File: config.mk
export PLATFORM = asap7
export DESIGN_NAME = kicker_ctrl
export DESIGN_NICKNAME = d
export VERILOG_FILES = /design/src/rtl/kicker_pkg.sv /design/src/rtl/kicker_chan.sv /design/src/rtl/kicker_ctrl.sv
export SDC_FILE = /design/constraint.sdc
export NUM_CORES = 1
export LEC_CHECK = 0
export BUFFER_PORTS_ARGS = -buffer_cell BUFx2_ASAP7_75t_R
export CAP_MARGIN = 25
export CORE_ASPECT_RATIO = 1.25
export CORE_UTILIZATION = 60
export CORNER = WC
export CTS_BUF_LIST = BUFx4_ASAP7_75t_R
export CTS_CLUSTER_SIZE = 16
export DETAILED_ROUTE_END_ITERATION = 6
export GPL_TIMING_DRIVEN = 0
export MAX_ROUTING_LAYER = M5
export PLACE_DENSITY = 0.93
export SYNTH_ARGS = -nofsm -noshare
export SYNTH_HDL_FRONTEND = slang
export SYNTH_HIERARCHICAL = 1
export SYNTH_MINIMUM_KEEP_SIZE = 0
export SYNTH_SLANG_ARGS = --single-unit
File: constraint.sdc
# times in ps, capacitances in fF
create_clock -name clk -period 728 [get_ports clk]
set_input_delay 145.6 -clock clk [delete_from_list [all_inputs] [get_ports clk]]
set_output_delay 145.6 -clock clk [all_outputs]
set_load 2 [all_outputs]
File: src/rtl/kicker_pkg.sv
// Shared types and default sizing for the solenoid kicker controller.
package kicker_pkg;

  typedef enum logic [1:0] {
    IDLE = 2'd0,
    KICK = 2'd1,
    COOL = 2'd2
  } kick_state_e;

  localparam int N_CH_DEF  = 2;
  localparam int CNT_W_DEF = 24;

endpackage

File: src/rtl/kicker_chan.sv
// One kicker channel: enable synchroniser, rise detector, IDLE/KICK/COOL FSM
// and a shared down-counter for pulse and cooldown timing.
module kicker_chan
  import kicker_pkg::*;
#(
  parameter int CNT_W = CNT_W_DEF
) (
  input  logic             clk,
  input  logic             rst_n,
  input  logic             enable_i,
  input  logic             arm_i,
  input  logic [CNT_W-1:0] pulse_len_i,
  input  logic [CNT_W-1:0] cool_len_i,
  input  logic             clr_fault_i,
  output logic             kick_o,
  output logic             busy_o,
  output logic             done_o,
  output logic             fault_o
);

  logic             meta_q, sync_q1, sync_q2;
  kick_state_e      state_q;
  logic [CNT_W-1:0] cnt_q;
  logic             kick_q, busy_q, done_q, fault_q;
  logic             rise;
  logic             set_fault;
  logic [CNT_W-1:0] pulse_load;

  assign rise       = sync_q1 & ~sync_q2;
  assign pulse_load = (pulse_len_i == '0) ? CNT_W'(1) : pulse_len_i;
  // A rise during the final COOL cycle is still seen in COOL, so it is rejected.
  assign set_fault  = (rise && (state_q != IDLE || !arm_i)) ||
                      (state_q == KICK && !arm_i);

  always_ff @(posedge clk or negedge rst_n) begin
    if (!rst_n) begin
      meta_q  <= 1'b0;
      sync_q1 <= 1'b0;
      sync_q2 <= 1'b0;
    end else begin
      meta_q  <= enable_i;
      sync_q1 <= meta_q;
      sync_q2 <= sync_q1;
    end
  end

  always_ff @(posedge clk or negedge rst_n) begin
    if (!rst_n) begin
      state_q <= IDLE;
      cnt_q   <= '0;
      kick_q  <= 1'b0;
      busy_q  <= 1'b0;
      done_q  <= 1'b0;
      fault_q <= 1'b0;
    end else begin
      done_q  <= 1'b0;
      fault_q <= set_fault | (fault_q & ~clr_fault_i);
      unique case (state_q)
        IDLE: begin
          if (rise && arm_i) begin
            state_q <= KICK;
            cnt_q   <= pulse_load;
            kick_q  <= 1'b1;
            busy_q  <= 1'b1;
          end
        end
        KICK: begin
          if (!arm_i || cnt_q == CNT_W'(1)) begin
            kick_q <= 1'b0;
            if (cool_len_i == '0) begin
              state_q <= IDLE;
              cnt_q   <= '0;
              busy_q  <= 1'b0;
              done_q  <= 1'b1;
            end else begin
              state_q <= COOL;
              cnt_q   <= cool_len_i;
            end
          end else begin
            cnt_q <= cnt_q - CNT_W'(1);
          end
        end
        COOL: begin
          if (cnt_q == CNT_W'(1)) begin
            state_q <= IDLE;
            cnt_q   <= '0;
            busy_q  <= 1'b0;
            done_q  <= 1'b1;
          end else begin
            cnt_q <= cnt_q - CNT_W'(1);
          end
        end
        default: begin
          state_q <= IDLE;
          cnt_q   <= '0;
          kick_q  <= 1'b0;
          busy_q  <= 1'b0;
        end
      endcase
    end
  end

  assign kick_o  = kick_q;
  assign busy_o  = busy_q;
  assign done_o  = done_q;
  assign fault_o = fault_q;

endmodule

File: src/rtl/kicker_ctrl.sv
// Multi-channel solenoid kicker controller: N_CH independent kicker_chan
// instances sharing arm, pulse/cooldown lengths and fault clear.
module kicker_ctrl
  import kicker_pkg::*;
#(
  parameter int N_CH  = N_CH_DEF,
  parameter int CNT_W = CNT_W_DEF
) (
  input  logic             clk,
  input  logic             rst_n,
  input  logic [N_CH-1:0]  enable,
  input  logic             arm,
  input  logic [CNT_W-1:0] pulse_len,
  input  logic [CNT_W-1:0] cool_len,
  input  logic             clr_fault,
  output logic [N_CH-1:0]  kick,
  output logic [N_CH-1:0]  busy,
  output logic [N_CH-1:0]  done,
  output logic [N_CH-1:0]  fault
);

  for (genvar g = 0; g < N_CH; g++) begin : g_chan
    kicker_chan #(
      .CNT_W(CNT_W)
    ) u_chan (
      .clk        (clk),
      .rst_n      (rst_n),
      .enable_i   (enable[g]),
      .arm_i      (arm),
      .pulse_len_i(pulse_len),
      .cool_len_i (cool_len),
      .clr_fault_i(clr_fault),
      .kick_o     (kick[g]),
      .busy_o     (busy[g]),
      .done_o     (done[g]),
      .fault_o    (fault[g])
    );
  end

endmodule

# Word level (Yosys, flattened, before mapping)

Cells that the tools add are included.

Output and inout port bits: 8
Input bits: 54
Register bits: 66
Logic and storage cells: 109

Reductions and logical operators: 25
Eq/ne operators: 14
Add/sub/neg operators: 2
Bitwise operators: 11
Muxes and demuxes: 39

Operators with widths:

| operator                                                                 | number |
|---|---|
| 24-bit two-way mux                                                       | 8 |
| 24-bit one-hot mux with 3 select lines                                   | 2 |
| 24-bit by 1-bit == test with 1-bit output (second input constant)        | 2 |
| 24-bit zero test                                                         | 2 |
| 24-bit by 1-bit subtractor with 24-bit output (second input constant)    | 2 |
| 1-bit two-way mux                                                        | 14 |
| 2-bit two-way mux                                                        | 7 |
| 1-bit one-hot mux with 3 select lines                                    | 4 |
| 2-bit one-hot mux with 3 select lines                                    | 2 |
| 3-bit AND reduction                                                      | 4 |
| 2-bit by 1-bit inequality test with 1-bit output (second input constant) | 4 |
| 2-bit inequality test (second input constant)                            | 4 |
| 4-bit AND reduction                                                      | 2 |
| 1-bit logical AND                                                        | 6 |
| 1-bit logical OR                                                         | 6 |
| 1-bit NOT                                                                | 5 |
| 1-bit AND                                                                | 4 |
| 2-bit by 1-bit == test with 1-bit output (second input constant)         | 2 |
| 2-bit == test (second input constant)                                    | 2 |
| 2-bit zero test                                                          | 2 |
| 1-bit one-hot mux with 2 select lines                                    | 2 |
| 2-bit nonzero test                                                       | 2 |
| 1-bit bitwise OR                                                         | 2 |
| 1-bit zero test                                                          | 1 |

# Depth between registers and ports, before layout

Gate-level depths: netlist (run 1).

Depth in word-level cells: 5
Depth in mapped cells: 9
Gate-level depth less buffers: 6

# Hierarchy

The synthesis (run 1) kept the hierarchy.

By module, submodules not included:

| module                          | area each (um^2) | instances | cells each | seq. area each (um^2) |
|---|---|---|---|---|
| kicker_chan at g_chan[1].u_chan | 39.322           | 1         | 299        | 12.510 |
| kicker_chan at g_chan[0].u_chan | 35.313           | 1         | 251        | 12.510 |

# Worst setup path after synthesis (run 1)

OpenSTA, ideal clock, no wires.

Path type: reg2reg
Start: register g_chan[0].u_chan.cnt_q[1]
End: register g_chan[0].u_chan.cnt_q[22]
Stages on the path, launching flop included: 7
Data arrival time: 440.5 ps
Period minus slack after synthesis: 474.8 ps
Library setup time: 34.3 ps
Path slack: 253.2 ps
Cells stage by stage: DFFASRHQNx1 -> AND4x2 -> AND3x1 -> AND5x1 -> AND2x2 -> AO222x2 -> AO22x2

Longest elaborated chain between the ends: 4
Elaborated cells between the ends (all ways): 6
Classes of those cells: 1 x add/sub; 1 x eq/ne; 3 x mux; 1 x reduce/logical

Ends and longest elaborated chain:

| element                                                                                               | line              | source |
|---|---|---|
| from (decl)                                                                                           | kicker_chan.sv:23 | `logic [CNT_W-1:0] cnt_q;` |
| from (signal assigned)                                                                                | kicker_chan.sv:62 | `cnt_q <= pulse_load;` |
| from (signal assigned)                                                                                | kicker_chan.sv:77 | `cnt_q <= cool_len_i;` |
| from (signal assigned)                                                                                | kicker_chan.sv:80 | `cnt_q <= cnt_q - CNT_W'(1);` |
| parallel branches: the longest is 3 deep, another holds 24-bit by 1-bit subtractor with 24-bit output | n/a               |  |
| 24-bit one-hot mux with 3 select lines *                                                              | kicker_chan.sv:58 | `unique case (state_q)` |

Every way passes the cells marked *.
A chain may end at the register's enable or synchronous reset.

# Final worst setup path (run 1)

Start: register g_chan[0].u_chan.cnt_q[0]
End: register g_chan[0].u_chan.cnt_q[22]

Same word-level chain as after synthesis.

==> key figures, run 1 <==
Worst setup path
  – Critical path type: reg2reg
  – Endpoint of the most critical register-to-register path: g_chan[0].u_chan/cnt_q[22]
  – Worst EP required: 791 ps
  – Cells on worst reg2reg path: 6
  – Longest individual stage delay on the worst path: between 100 and 150 ps
  – CP endpoint kind: flip-flop
  – Total buffers and inverters traversed by the critical path: 0
  – End point of the critical path: g_chan[0].u_chan/cnt_q[22]
  – Worst setup SP type: flip-flop
  – Top Family by Delay on Critical Path: simple AND/OR/NAND/NOR gates
  – Critical Path Source: g_chan[0].u_chan/cnt_q[0]
  – R2r setup slk: about 200 ps
  – Maximum fanout encountered on the critical timing path: 9
  – Reg-to-Reg Start: g_chan[0].u_chan/cnt_q[0]
  – Crit path cell chain: AND4x2 -> AND3x1 -> AND5x1 -> AND2x2 -> AO222x2 -> AO22x2
  – Stages on worst setup path: 6
  – Worst Path Arrival: 593 ps
  – Cell with the biggest individual delay on the critical path: DFFASRHQNx1

GRT
  – Grt ovf: 0
  – Largest net degree at the start of global routing: 29
  – GRT Overall Usage: 0.176
  – Vias in the first global route: 6005
  – First-pass GRT wire length: 3040 um

Layout
  – Post-Layout Inst Area: between 80 and 90 um2
  – Most common cell after layout, fill and taps aside: BUFx2
  – Count of fill cells added during filler insertion: 586
  – Most frequent cells in the layout: 83 x BUFx2, 66 x DFFASRHQNx1, 66 x TIEHIx1
  – Layout overhead on the synthesized area: 16.1%
  – Share of cells above drive strength 1: 0.358
  – Number of antenna diodes: 0
  – Nets: 742

Clocking
  – CTS Hold Bufs: 0
  – CTS sink count: 66
  – H-tree levels: 3
  – Later-pin clock latency in the skew report: 94 ps
  – Clock tree root driver cell: BUFx4
  – Total setup buffers inserted after CTS: 0
  – Count of cells resized by post-cts repair: 0
  – CTS tree: done
  – CTS Buf Count: 9
  – Clock-pin slew of the registers on the worst-case setup and hold paths: 35 ps
  – Maximum buffer depth of the clock tree: 2

Timing
  – Final number of hold-violating endpoints: 0
  – Final Max Slew Viols: 0
  – Unrepaired setup endpoints after global routing: no
  – Worst max-slew margin expressed relative to the limit: 0.673
  – Slew at the pin closest to its max-slew limit: between 100 and 150 ps
  – Shortest period the worst path allows: around 530 ps
  – Final Setup Violations: 0
  – Worst Hold Slack: 47.2 ps
  – Setup total negative slack: 0 ps
  – Maximum clock frequency: roughly 1.9 GHz
  – Fraction of the cycle the final worst path needs: 0.727
  – Clock tree skew after final layout: 7.11 ps

Routing
  – Number of nets with antenna violations after detailed routing: 0
  – Total Wirelength: 1930 um
  – M4 routed wirelength: around 250 um
  – Initial DRC count: 242
  – Drt via density: about 8.2
  – DRC viols: 0
  – Routed M2 length: ~530 um
  – Drt wl/cell: between 2 and 2.5 um
  – Pre-Repair DR Iteration Count: 4
  – WL M3: between 1000 and 1500 um
  – Vias: 6438

Synthesis
  – Number of distinct library cell variants in the gate-level netlist after synthesis: 43
  – Cell types with the largest area share after synthesis: DFFASRHQNx1 34%, AND3x1 6.3%, AND2x2 5.5%
  – Fraction of synthesis flops using an asynchronous set or reset pin: 1.00
  – Mean cell area of the mapped netlist: 0.136 um2
  – Share of Yosys cell area claimed by the top area cell type: 0.335
  – Most used DFF post-synth: DFFASRHQNx1
  – Post-synthesis cell type with the largest combined area: DFFASRHQNx1
  – Synthesis warning total: 34
  – Fraction of the yosys area taken by sequential cells: 0.335
  – Netlist area before placement: 74.6 um2
  – Cell count after synthesis: 550
  – Synth Register Bits: 66

Run
  – Number of maximum-capacitance violations: 0

Status
  – Status: finished clean

Floorplanning
  – Number of top-level pins: just over 60
  – Standard-cell rows: 45
  – Starting Density: 0.618
  – Die boundary width: around 12 um
  – Total core area: 121 um2
  – Die outline height: 14.5 um
  – Die Footprint: 173 um2

Place
  – Area after DPL: about 85 um2
  – Number of input and output port buffers inserted: between 60 and 70
  – HPWL after detailed placement: 1560 um
  – Weighted congestion at the end of routability-driven global placement: 0.688

Power
  – Share of power burned in registers: 0.408
  – P per Cell Area: 4200 nW/um2
  – Net switching power of the design: 146 uW
  – Internal power component: approximately 220 uW
  – Largest voltage drop on the vdd net: roughly 1.7 mV
  – Reported leakage power: 822 nW
  – Tot Pwr: 364 uW
  – Switching portion of total power: 0.402
  – Combinational share of power: 0.446
  – Clock power frac: 0.146

Hold path
  – Hold Crit Class: in2async
[state kept, by name (all words and copies together), names as in the netlist]
| signal | flops |
|---|---|
| g_chan.u_chan/cnt_q | 48 |
| g_chan.u_chan/state_q | 4 |
| g_chan.u_chan/busy_o | 2 |
| g_chan.u_chan/done_o | 2 |
| g_chan.u_chan/fault_o | 2 |
| g_chan.u_chan/kick_o | 2 |
| g_chan.u_chan/meta_q | 2 |
| g_chan.u_chan/sync_q1 | 2 |
| g_chan.u_chan/sync_q2 | 2 |
[worst register-to-register path: stages, from the launching register on]
cell         delay [ps]
DFFASRHQNx1         117
AND4x2               88
AND3x1               85
AND5x1               95
AND2x2               44
AO222x2              36
AO22x2               36
[Yosys cell counts, types with 4 or more instances]
cell type and number:
AND2x2 47, AND3x1 54, AND4x1 16, AND4x2 6
AND5x1 7, AO21x1 27, AO221x1 19, AO222x2 5
AO22x1 12, AO22x2 8, AO31x2 4, AO32x1 11
AOI21x1 9, AOI221x1 9, BUFx2 23, BUFx3 9
DFFASRHQNx1 66, INVx1 53, NAND2x1 18, NOR2x1 9
OA211x2 5, OA21x2 35, OAI21x1 18, OAI22x1 11
OR3x1 11, OR4x1 13, OR5x1 12, XNOR2x2 7
[kinds of logic after synthesis]
logic type	after synthesis	synth area share
AND/OR/NAND/NOR	206	0.272
AO/OA/AOI/OAI	180	0.303
flip-flops	66	0.335
other	2	0.00117
XOR/XNOR	7	0.0150
buffers and inverters	89	0.0735
[layout make-up]
| class | count | area [um2] | area share |
|---|---|---|---|
| inverter | 53 | 2.32 | 0.0268 |
| buffer | 36 | 3.16 | 0.0365 |
| tie | 66 | 2.89 | 0.0333 |
| timing repair buffer | 63 | 5.10 | 0.0589 |
| clock buffer | 9 | 0.919 | 0.0106 |
| sequential | 66 | 25.0 | 0.289 |
| tap | 90 | 2.62 | 0.0303 |
| multi-input combinational | 393 | 44.0 | 0.509 |
| clock inverter | 7 | 0.539 | 0.00623 |
[worst min-delay path by stage]
stage / endpoint / slack (ps) / from / depth (start not counted)
floorplan: g_chan[0].u_chan/sync_q1 / 67 / g_chan[0].u_chan/meta_q / 1
global placement: g_chan[0].u_chan/sync_q1 / 68 / g_chan[0].u_chan/meta_q / 1
detailed placement: g_chan[1].u_chan/sync_q1 / 68 / g_chan[1].u_chan/meta_q / 1
CTS: g_chan[0].u_chan/meta_q / 48 / enable[0] / 1
global route: g_chan[0].u_chan/meta_q / 41 / enable[0] / 1
finish: g_chan[1].u_chan/cnt_q[20] / 47 / rst_n / 1
[metrics by stage]
| step | utilization | worst slack [ps] | instances |
|---|---|---|---|
| 2_1_floorplan | - | 253 | 614 |
| 5_1_grt | 0.718 | 197 | 783 |
| 3_5_place_dp | 0.705 | 185 | 767 |
| 6_report | 0.718 | 199 | 783 |
| 3_3_place_gp | 0.700 | 186 | 765 |
| 4_1_cts | 0.718 | 210 | 783 |
[routing by layer]
metal | global-route usage | share of wire | vias to the layer above
M6 | - | 0 | 0
M3 | 0.301 | 0.53 | 649
M1 | - | - | 2296
M7 | - | 0 | -
M2 | 0.271 | 0.28 | 3381
M4 | 0.0294 | 0.13 | 112
M5 | 0.0554 | 0.059 | 0
[power by group through the flow]
stage	clock [mW]	sequential, mW	combinational [mW]
final	0.0531	0.148	0.162
after global routing	0.0563	0.151	0.168
after detailed placement	0	0.150	0.159
after floorplan	0	0.144	0.131
after global placement	0	0.148	0.155
after CTS	0.0532	0.148	0.160
Note: power is estimated with default switching activity, not from simulation.
==> inputs of run 2 (changes only) <==
- ABC_AREA: not set -> 1
- CORE_UTILIZATION: 60 -> 56
- PLACE_DENSITY: 0.93 -> 0.91
- clock period: 728 -> 448 ps (I/O delays scaled with it)
==> run 2 against run 1 <==
  * Synthesized area is 7.7% higher
  * Die area grew 13%
  * Routed wire length fell by 1.0%
  * Core utilization shrank 1.0 points
  * Fmax rose by 18%
  * Count of clock-buffer cells in the layout is the same
  * Largest cell class unchanged
  * Final cell count rose by 22%
  * Critical path type unchanged
  * Largest power group unchanged
==> key figures, run 2 <==
Routing
  – M4 routed wirelength: 166 um (-34%)
  – Vias: 6526 (+1.4%)
  – Total Wirelength: 1910 um (-1.0%)
  – Top routing layer in use: M5
  – Drt via density: 6.85 (-17%)
  – WL M3: 1080 um (+5.4%)
  – Pre-Repair DR Iteration Count: 4 (unchanged)
  – DRC viols: 0 (unchanged)
  – Initial DRC count: 126 (-48%)
  – Number of nets with antenna violations after detailed routing: 0 (unchanged)
  – Routed M2 length: 547 um (+2.8%)
  – Drt wl/cell: 2.00 um (-19%)

Synthesis
  – Cell count after synthesis: 642 (+17%)
  – Cell types with the largest area share after synthesis: DFFASRHQNx1 31%, AOI21x1 15%, NOR2x1 7.9%
  – Area share of and/or/nand/nor cells after synthesis: 0.317 (+0.0454)
  – Share of Yosys cell area claimed by the top area cell type: 0.311 (-0.0238)
  – Netlist area before placement: 80.4 um2 (+7.7%)
  – Fraction of the yosys area taken by sequential cells: 0.311 (-0.0238)
  – Main combinational cell family by area after synthesis: simple AND/OR/NAND/NOR gates
  – Most used DFF post-synth: DFFASRHQNx1
  – Complex-gate fraction of the synthesized area: 0.277 (-0.0259)
  – Parity-gate share of the synthesized area counting xor and xnor cells: 0.0319 (+0.0169)
  – Most used standard cell by instance count after synthesis: AOI21x1
  – Leading post-synthesis cells by instance count: 102 x AOI21x1, 73 x NOR2x1, 71 x AND2x2
  – Post-synthesis cell type with the largest combined area: DFFASRHQNx1
  – Mean cell area of the mapped netlist: 0.125 um2 (-7.8%)
  – Synthesis warning total: 34 (unchanged)
  – Fraction of the mapped netlist area in adder cells: 0 (unchanged)
  – Number of distinct library cell variants in the gate-level netlist after synthesis: 32 (-26%)
  – Fraction of synthesis flops using an asynchronous set or reset pin: 1.00 (unchanged)
  – Synth Register Bits: 66 (unchanged)

Floorplanning
  – Die Footprint: 196 um2 (+13%)
  – Starting Density: 0.571 (-0.0473)
  – Standard-cell rows: 49 (+8.9%)
  – Die boundary width: 12.7 um (+6.2%)
  – Die outline height: 15.4 um (+6.4%)
  – Total core area: 141 um2 (+17%)
  – Number of top-level pins: 62 (unchanged)

Layout
  – Layout overhead on the synthesized area: 23.9%
  – Largest registers: g_chan.u_chan/cnt_q x48, g_chan.u_chan/state_q x4
  – Share of cells above drive strength 1: 0.354 (-0.00348)
  – Register with the most flip-flops: g_chan.u_chan/cnt_q
  – Count of fill cells added during filler insertion: 628 (+7.2%)
  – Post-Layout Inst Area: 99.6 um2 (+15%)
  – Nets: 904 (+22%)
  – Most frequent cells in the layout: 129 x BUFx2, 102 x AOI21x1, 70 x AND2x2
  – Most common cell after layout, fill and taps aside: BUFx2
  – Number of antenna diodes: 0 (unchanged)
  – Post-Layout Cell Count: 953 (+22%)
  – Flip-flop count of the largest register, all copies and words added: 48 (unchanged)

Worst setup path
  – Top Family by Delay on Critical Path: simple AND/OR/NAND/NOR gates
  – Cells on worst reg2reg path: 10 (+4)
  – CP endpoint kind: flip-flop
  – Cell with the biggest individual delay on the critical path: DFFASRHQNx1
  – Critical path type: reg2reg
  – Reg-to-Reg Start: g_chan[0].u_chan/cnt_q[16]
  – Worst setup SP type: flip-flop
  – Worst Path Arrival: 510 ps (-83 ps)
  – Longest individual stage delay on the worst path: 117 ps (about the same)
  – Maximum fanout encountered on the critical timing path: 6 (-3)
  – Total buffers and inverters traversed by the critical path: 2 (+2)
  – Most repeated library cell on the critical path: OAI21x1
  – Worst EP required: 511 ps (-281 ps)
  – Endpoint of the most critical register-to-register path: g_chan[0].u_chan/busy_o
  – Crit path cell chain: NAND2x1 -> NOR2x2 -> AND2x4 -> NAND2x2 -> OAI21x1 -> OAI21x1 -> BUFx6f -> BUFx12f -> NOR3x2 -> OAI21x1
  – R2r setup slk: 0.8 ps (-198 ps)

GRT
  – First-pass GRT wire length: 2890 um (-5.1%)
  – Largest net degree at the start of global routing: 30 (+3.4%)
  – Grt ovf: 0 (unchanged)
  – Vias in the first global route: 6074 (+1.1%)
  – GRT Overall Usage: 0.146 (-0.0306)

Clocking
  – Maximum buffer depth of the clock tree: 2 (unchanged)
  – CTS sink count: 66 (unchanged)
  – Later-pin clock latency in the skew report: 93 ps (about the same)
  – H-tree levels: 3 (unchanged)
  – Clock tree root driver cell: BUFx4
  – Clock-pin slew of the registers on the worst-case setup and hold paths: 34 ps (about the same)
  – CTS tree: done
  – CTS Buf Count: 9 (unchanged)

Place
  – Minimum setup slack after placement: -49.5 ps (-234 ps)
  – Number of input and output port buffers inserted: 61 (unchanged)
  – Dpl cells: 867 (+13%)
  – Area after DPL: 91.1 um2 (+7.0%)
  – Weighted congestion at the end of routability-driven global placement: 0.745 (+8.3%)
  – HPWL after detailed placement: 1410 um (-9.6%)

Power
  – Largest voltage drop on the vdd net: 5.90 mV (+260%)
  – P per Cell Area: 10600 nW/um2 (+150%)
  – Reported leakage power: 980 nW (+19%)
  – Tot Pwr: 1.06 mW (+190%)

Timing
  – Unrepaired setup endpoints after global routing: yes
  – Final number of hold-violating endpoints: 0 (unchanged)
  – Slew at the pin closest to its max-slew limit: 109 ps (+4.38 ps)
  – Clock tree skew after final layout: 6.20 ps (-0.911 ps)
  – Final Max Slew Viols: 0 (unchanged)
  – Shortest period the worst path allows: 447 ps (-82.1 ps)
  – Fraction of the cycle the final worst path needs: 0.998 (+0.271)
  – Final Setup Violations: 0 (unchanged)
  – Worst path setup slack after routing: 0.768 ps (-198 ps)
  – Worst max-slew margin expressed relative to the limit: 0.659 (-0.0137)
  – Maximum clock frequency: 2.24 GHz (+18%)

Hold path
  – Hold Crit Class: in2async

Status
  – Status: finished clean

Run
  – Number of maximum-capacitance violations: 0 (unchanged)
-- run 2: worst max-delay path by stage --
stage                            endpoint  depth (start not counted)                        from
3_3_place_gp      g_chan[0].u_chan/busy_o                          9   g_chan[0].u_chan/cnt_q[4]
3_5_place_dp   g_chan[0].u_chan/cnt_q[22]                          9   g_chan[0].u_chan/cnt_q[0]
4_1_cts        g_chan[1].u_chan/cnt_q[18]                          9   g_chan[1].u_chan/cnt_q[1]
5_1_grt           g_chan[0].u_chan/busy_o                         10  g_chan[0].u_chan/cnt_q[16]
2_1_floorplan  g_chan[0].u_chan/cnt_q[22]                          9   g_chan[0].u_chan/cnt_q[0]
6_report          g_chan[0].u_chan/busy_o                         10  g_chan[0].u_chan/cnt_q[16]
-- run 2: power by group --
group	leakage, nW	internal, mW	switching (mW)	total, mW
sequential	165	0.227	0.0569	0.284
combinational	792	0.325	0.363	0.689
clock	23.0	0.0336	0.0533	0.0869
-- run 2: repair_timing --
item / in CTS / in global routing
cloned: 2 / 3
pin swaps: 5 / 27
hold buffers: 3 / 0
gates resized for setup: 6 / 27
setup buffers: 32 / 31
endpoints found under the setup margin: 52 / 54
endpoints found under the hold margin: 12 / 0
-- run 2: cell families after synthesis --
| kind of cell | Yosys count |
|---|---|
| and+or+nand+nor | 269 |
| AOI/OAI and AO/OA | 207 |
| buffers and inverters | 82 |
| DFF | 66 |
| xor gates and xnor gates | 16 |
| other | 2 |
-- run 2: final cells by class --
cell class / count / area, um2 / area share
tie cells: 66 / 2.89 / 0.0290
plain buffers: 21 / 2.46 / 0.0248
clock buffers: 9 / 0.919 / 0.00923
repair buffers: 134 / 10.9 / 0.110
well taps: 98 / 2.86 / 0.0287
multi-input cells: 492 / 51.2 / 0.515
inverters: 60 / 2.71 / 0.0272
flip-flops and latches: 66 / 25.0 / 0.251
clock inverters: 7 / 0.539 / 0.00542
-- run 2: metal layers --
metal | track usage | vias to the layer above
M7 | - | -
M6 | - | 0
M5 | 0.0491 | 0
M4 | 0.0187 | 103
M3 | 0.259 | 432
M2 | 0.213 | 3533
M1 | - | 2458
-- run 2: stage by stage --
step / util / setup TNS (ps) / hold slack (ps)
global placement: 0.643 / -1046 / 67.5
global route: 0.707 / -56.8 / 11.9
CTS: 0.680 / 0 / 14.4
detailed placement: 0.647 / -1352 / 68.4
finish: 0.707 / 0 / 15.7
floorplan: - / 0 / 61.4
-- run 2: worst register-to-register path: cells and delay by family, from the launching register on --
family	cells	stage delay [ps]
AND/OR/NAND/NOR	5	147
flip-flops	1	117
AO/OA/AOI/OAI	3	79
buffers and inverters	2	75
==> inputs of run 3 (changes only) <==
--- a/config.mk
+++ b/config.mk
@@ -11,3 +11,3 @@
 export CORE_ASPECT_RATIO = 1.25
-export CORE_UTILIZATION = 56
+export CORE_UTILIZATION = 50
 export CORNER = WC
@@ -18,3 +18,3 @@
 export MAX_ROUTING_LAYER = M5
-export PLACE_DENSITY = 0.91
+export PLACE_DENSITY = 0.81
 export SYNTH_ARGS = -nofsm -noshare
==> constraint.sdc (replaced) <==
# times in ps, capacitances in fF
create_clock -name clk -period 450 [get_ports clk]
set_input_delay 22.5 -clock clk [delete_from_list [all_inputs] [get_ports clk]]
set_output_delay 22.5 -clock clk [all_outputs]
set_load 2 [all_outputs]
==> run 3 against run 2 <==
  * Highest routed layer unchanged
  * Sequential share of layout area is 1.3 points lower
  * Sequential cell count stayed put
  * Setup slack better by 1.9 ps
  * Critical path depth stayed put
  * Design area is 5.5% higher
  * Routed wire length is 6.1% higher
  * Worst hold slack worse by 2.0 ps
  * Non-clock buffer count is 87 higher
  * Clock power is 1% higher
  * Combinational power is 3% lower
==> key figures, run 3 (synthesized netlist as in run 2, its figures left out) <==
Worst setup path
  – Most repeated library cell on the critical path: OAI21x1
  – Reg-to-Reg Start: g_chan[0].u_chan/cnt_q[18]
  – Cells on worst reg2reg path: 10 (unchanged)
  – Stages on worst setup path: 10 (unchanged)
  – Longest individual stage delay on the worst path: 117 ps (about the same)
  – Worst Path Arrival: 513 ps (+3 ps)
  – R2r setup slk: 3 ps (+2 ps)
  – End point of the critical path: g_chan[0].u_chan/cnt_q[9]
  – Total buffers and inverters traversed by the critical path: 2 (unchanged)
  – Critical path type: reg2reg
  – CP endpoint kind: flip-flop
  – Endpoint of the most critical register-to-register path: g_chan[0].u_chan/cnt_q[9]
  – Top Family by Delay on Critical Path: flip-flops
  – Critical Path Source: g_chan[0].u_chan/cnt_q[18]
  – Worst setup SP type: flip-flop
  – Cell with the biggest individual delay on the critical path: DFFASRHQNx1
  – Crit path cell chain: NAND2x2 -> NOR2x2 -> AND2x4 -> NAND2x2 -> BUFx3 -> OAI21x1 -> OAI21x1 -> BUFx2 -> OAI21x1 -> AOI21x1
  – Maximum fanout encountered on the critical timing path: 5 (-1)
  – Worst EP required: 516 ps (+5 ps)

Hold path
  – Hold Crit Class: in2reg

Power
  – Switching portion of total power: 0.447 (about the same)
  – Clock power frac: 0.084 (+0.002)
  – Reported leakage power: 1040 nW (+6.1%)
  – Internal power component: 574 uW (-2.0%)
  – Largest voltage drop on the vdd net: 5.50 mV (-6.7%)
  – Net switching power of the design: 464 uW (-2.0%)
  – P per Cell Area: 9890 nW/um2 (-7.1%)
  – Share of power burned in registers: 0.270 (+0.002)
  – Combinational share of power: 0.645 (-0.005)

Place
  – Dpl cells: 873 (+0.69%)
  – Number of input and output port buffers inserted: 61 (unchanged)
  – Area after DPL: 91.2 um2 (about the same)
  – Weighted congestion at the end of routability-driven global placement: 0.737 (-1.1%)
  – HPWL after detailed placement: 1440 um (+2.6%)

Clocking
  – CTS sink count: 66 (unchanged)
  – CTS Buf Count: 9 (unchanged)
  – CTS tree: done
  – Clock-pin slew of the registers on the worst-case setup and hold paths: 36 ps (+2 ps)
  – Maximum buffer depth of the clock tree: 2 (unchanged)
  – Clock tree root driver cell: BUFx4
  – H-tree levels: 3 (unchanged)
  – Later-pin clock latency in the skew report: 94 ps (+2 ps)

Timing
  – Final number of hold-violating endpoints: 0 (unchanged)
  – Final Setup Violations: 0 (unchanged)
  – Shortest period the worst path allows: 447 ps (+0.117 ps)
  – Maximum clock frequency: 2.24 GHz (about the same)
  – Slew at the pin closest to its max-slew limit: 168 ps (+59.1 ps)
  – Unrepaired setup endpoints after global routing: yes
  – Clock tree skew after final layout: 6.36 ps (+0.159 ps)
  – Worst max-slew margin expressed relative to the limit: 0.475 (-0.185)
  – Fraction of the cycle the final worst path needs: 0.994 (-0.00418)
  – Final Max Slew Viols: 0 (unchanged)
  – Setup total negative slack: 0 ps (unchanged)

Layout
  – Largest registers: g_chan.u_chan/cnt_q x48, g_chan.u_chan/state_q x4
  – Post-Layout Cell Count: 1046 (+9.8%)
  – Sequential cell area: 25.0 um2 (unchanged)
  – Share of cells above drive strength 1: 0.407 (+0.0522)
  – Register with the most flip-flops: g_chan.u_chan/cnt_q
  – Most common cell after layout, fill and taps aside: BUFx2
  – Nets: 991 (+9.6%)
  – Fraction of the core area covered by cells at the end of the flow: 0.663 (-0.0443)
  – Post-Layout Inst Area: 105 um2 (+5.5%)
  – Count of fill cells added during filler insertion: 764 (+22%)
  – Most frequent cells in the layout: 221 x BUFx2, 102 x AOI21x1, 69 x NOR2x1, 69 x AND2x2
  – Number of antenna diodes: 0 (unchanged)
  – Multi-input gate area in the final layout: 50.9 um2 (-0.63%)
  – Flip-flop count of the largest register, all copies and words added: 48 (unchanged)
  – Layout overhead on the synthesized area: 30.8%

Routing
  – Pre-Repair DR Iteration Count: 4 (unchanged)
  – Drt wl/cell: 1.93 um (-3.3%)
  – Top routing layer in use: M5
  – Vias: 6965 (+6.7%)
  – Initial DRC count: 124 (-1.6%)
  – M4 routed wirelength: 169 um (+1.8%)
  – Routed M2 length: 574 um (+4.9%)
  – Total Wirelength: 2020 um (+6.1%)
  – DRC viols: 0 (unchanged)
  – Number of nets with antenna violations after detailed routing: 0 (unchanged)
  – Drt via density: 6.66 (-2.8%)
  – WL M3: 1150 um (+6.3%)

Floorplanning
  – Die outline height: 16.2 um (+5.1%)
  – Standard-cell rows: 52 (+6.1%)
  – Total core area: 158 um2 (+13%)
  – Number of top-level pins: 62 (unchanged)
  – Die Footprint: 216 um2 (+10%)
  – Die boundary width: 13.3 um (+4.9%)
  – Starting Density: 0.507 (-0.0638)

GRT
  – First-pass GRT wire length: 3220 um (+11%)
  – Largest net degree at the start of global routing: 27 (-10%)
  – Grt ovf: 0 (unchanged)
  – GRT Overall Usage: 0.152 (+0.00665)
  – Vias in the first global route: 6704 (+10%)

Run
  – Number of maximum-capacitance violations: 0 (unchanged)

Status
  – Status: finished clean
## run 3: worst min-delay path by stage
stage / cells after the start / startpoint / endpoint
global placement: 1 / enable[0] / g_chan[0].u_chan/meta_q
CTS: 4 / pulse_len[3] / g_chan[1].u_chan/cnt_q[3]
finish: 5 / clr_fault / g_chan[0].u_chan/fault_o
floorplan: 0 / rst_n / g_chan[0].u_chan/busy_o
global route: 6 / pulse_len[0] / g_chan[1].u_chan/cnt_q[0]
detailed placement: 1 / enable[1] / g_chan[1].u_chan/meta_q
## run 3: timing repair
action | in CTS | in global routing
gates resized for setup | 5 | 10
hold buffers | 94 | 1
setup buffers | 43 | 18
pin swaps | 21 | 16
endpoints found under the hold margin | 75 | 1
cloned | 1 | 1
setup endpoints to repair | 53 | 52
## run 3: routing by layer
metal / vias to the layer above / track usage
M1: 2633 / -
M2: 3761 / 0.217
M3: 446 / 0.272
M4: 125 / 0.0171
M5: 0 / 0.0589
M6: 0 / -
M7: - / -
## run 3: worst register-to-register path, delay by kind of cell, from the launching register on
kind	cells	stage delay, ps
buffers and inverters	2	97
AND/OR/NAND/NOR	4	114
flip-flops	1	117
AO/OA/AOI/OAI	4	91
## run 3: final cells by class
cell class | count | area share
tie cells | 66 | 0.0275
clock buffers | 9 | 0.00874
clock inverters | 7 | 0.00527
repair buffers | 220 | 0.159
plain buffers | 22 | 0.0218
well taps | 104 | 0.0289
inverters | 60 | 0.0257
flip-flops and latches | 66 | 0.238
multi-input cells | 492 | 0.485
## run 3: power by group through the flow
| stage | Sequential [mW] | Combinational [mW] | Clock [mW] |
|---|---|---|---|
| 4_1_cts | 0.280 | 0.648 | 0.0882 |
| 5_1_grt | 0.285 | 0.701 | 0.0939 |
| 6_report | 0.281 | 0.671 | 0.0878 |
| 3_3_place_gp | 0.298 | 0.557 | 0 |
| 3_5_place_dp | 0.301 | 0.568 | 0 |
| 2_1_floorplan | 0.291 | 0.495 | 0 |
## run 3: metrics by stage
stage	total power [mW]	hold slack, ps	worst slack [ps]
finish	1.04	13.6	2.65
global route	1.08	9.72	-12.3
CTS	1.02	1.04	-8.13
detailed placement	0.869	29.4	-53.0
global placement	0.855	29.2	-45.2
floorplan	0.786	-5.75	1.65
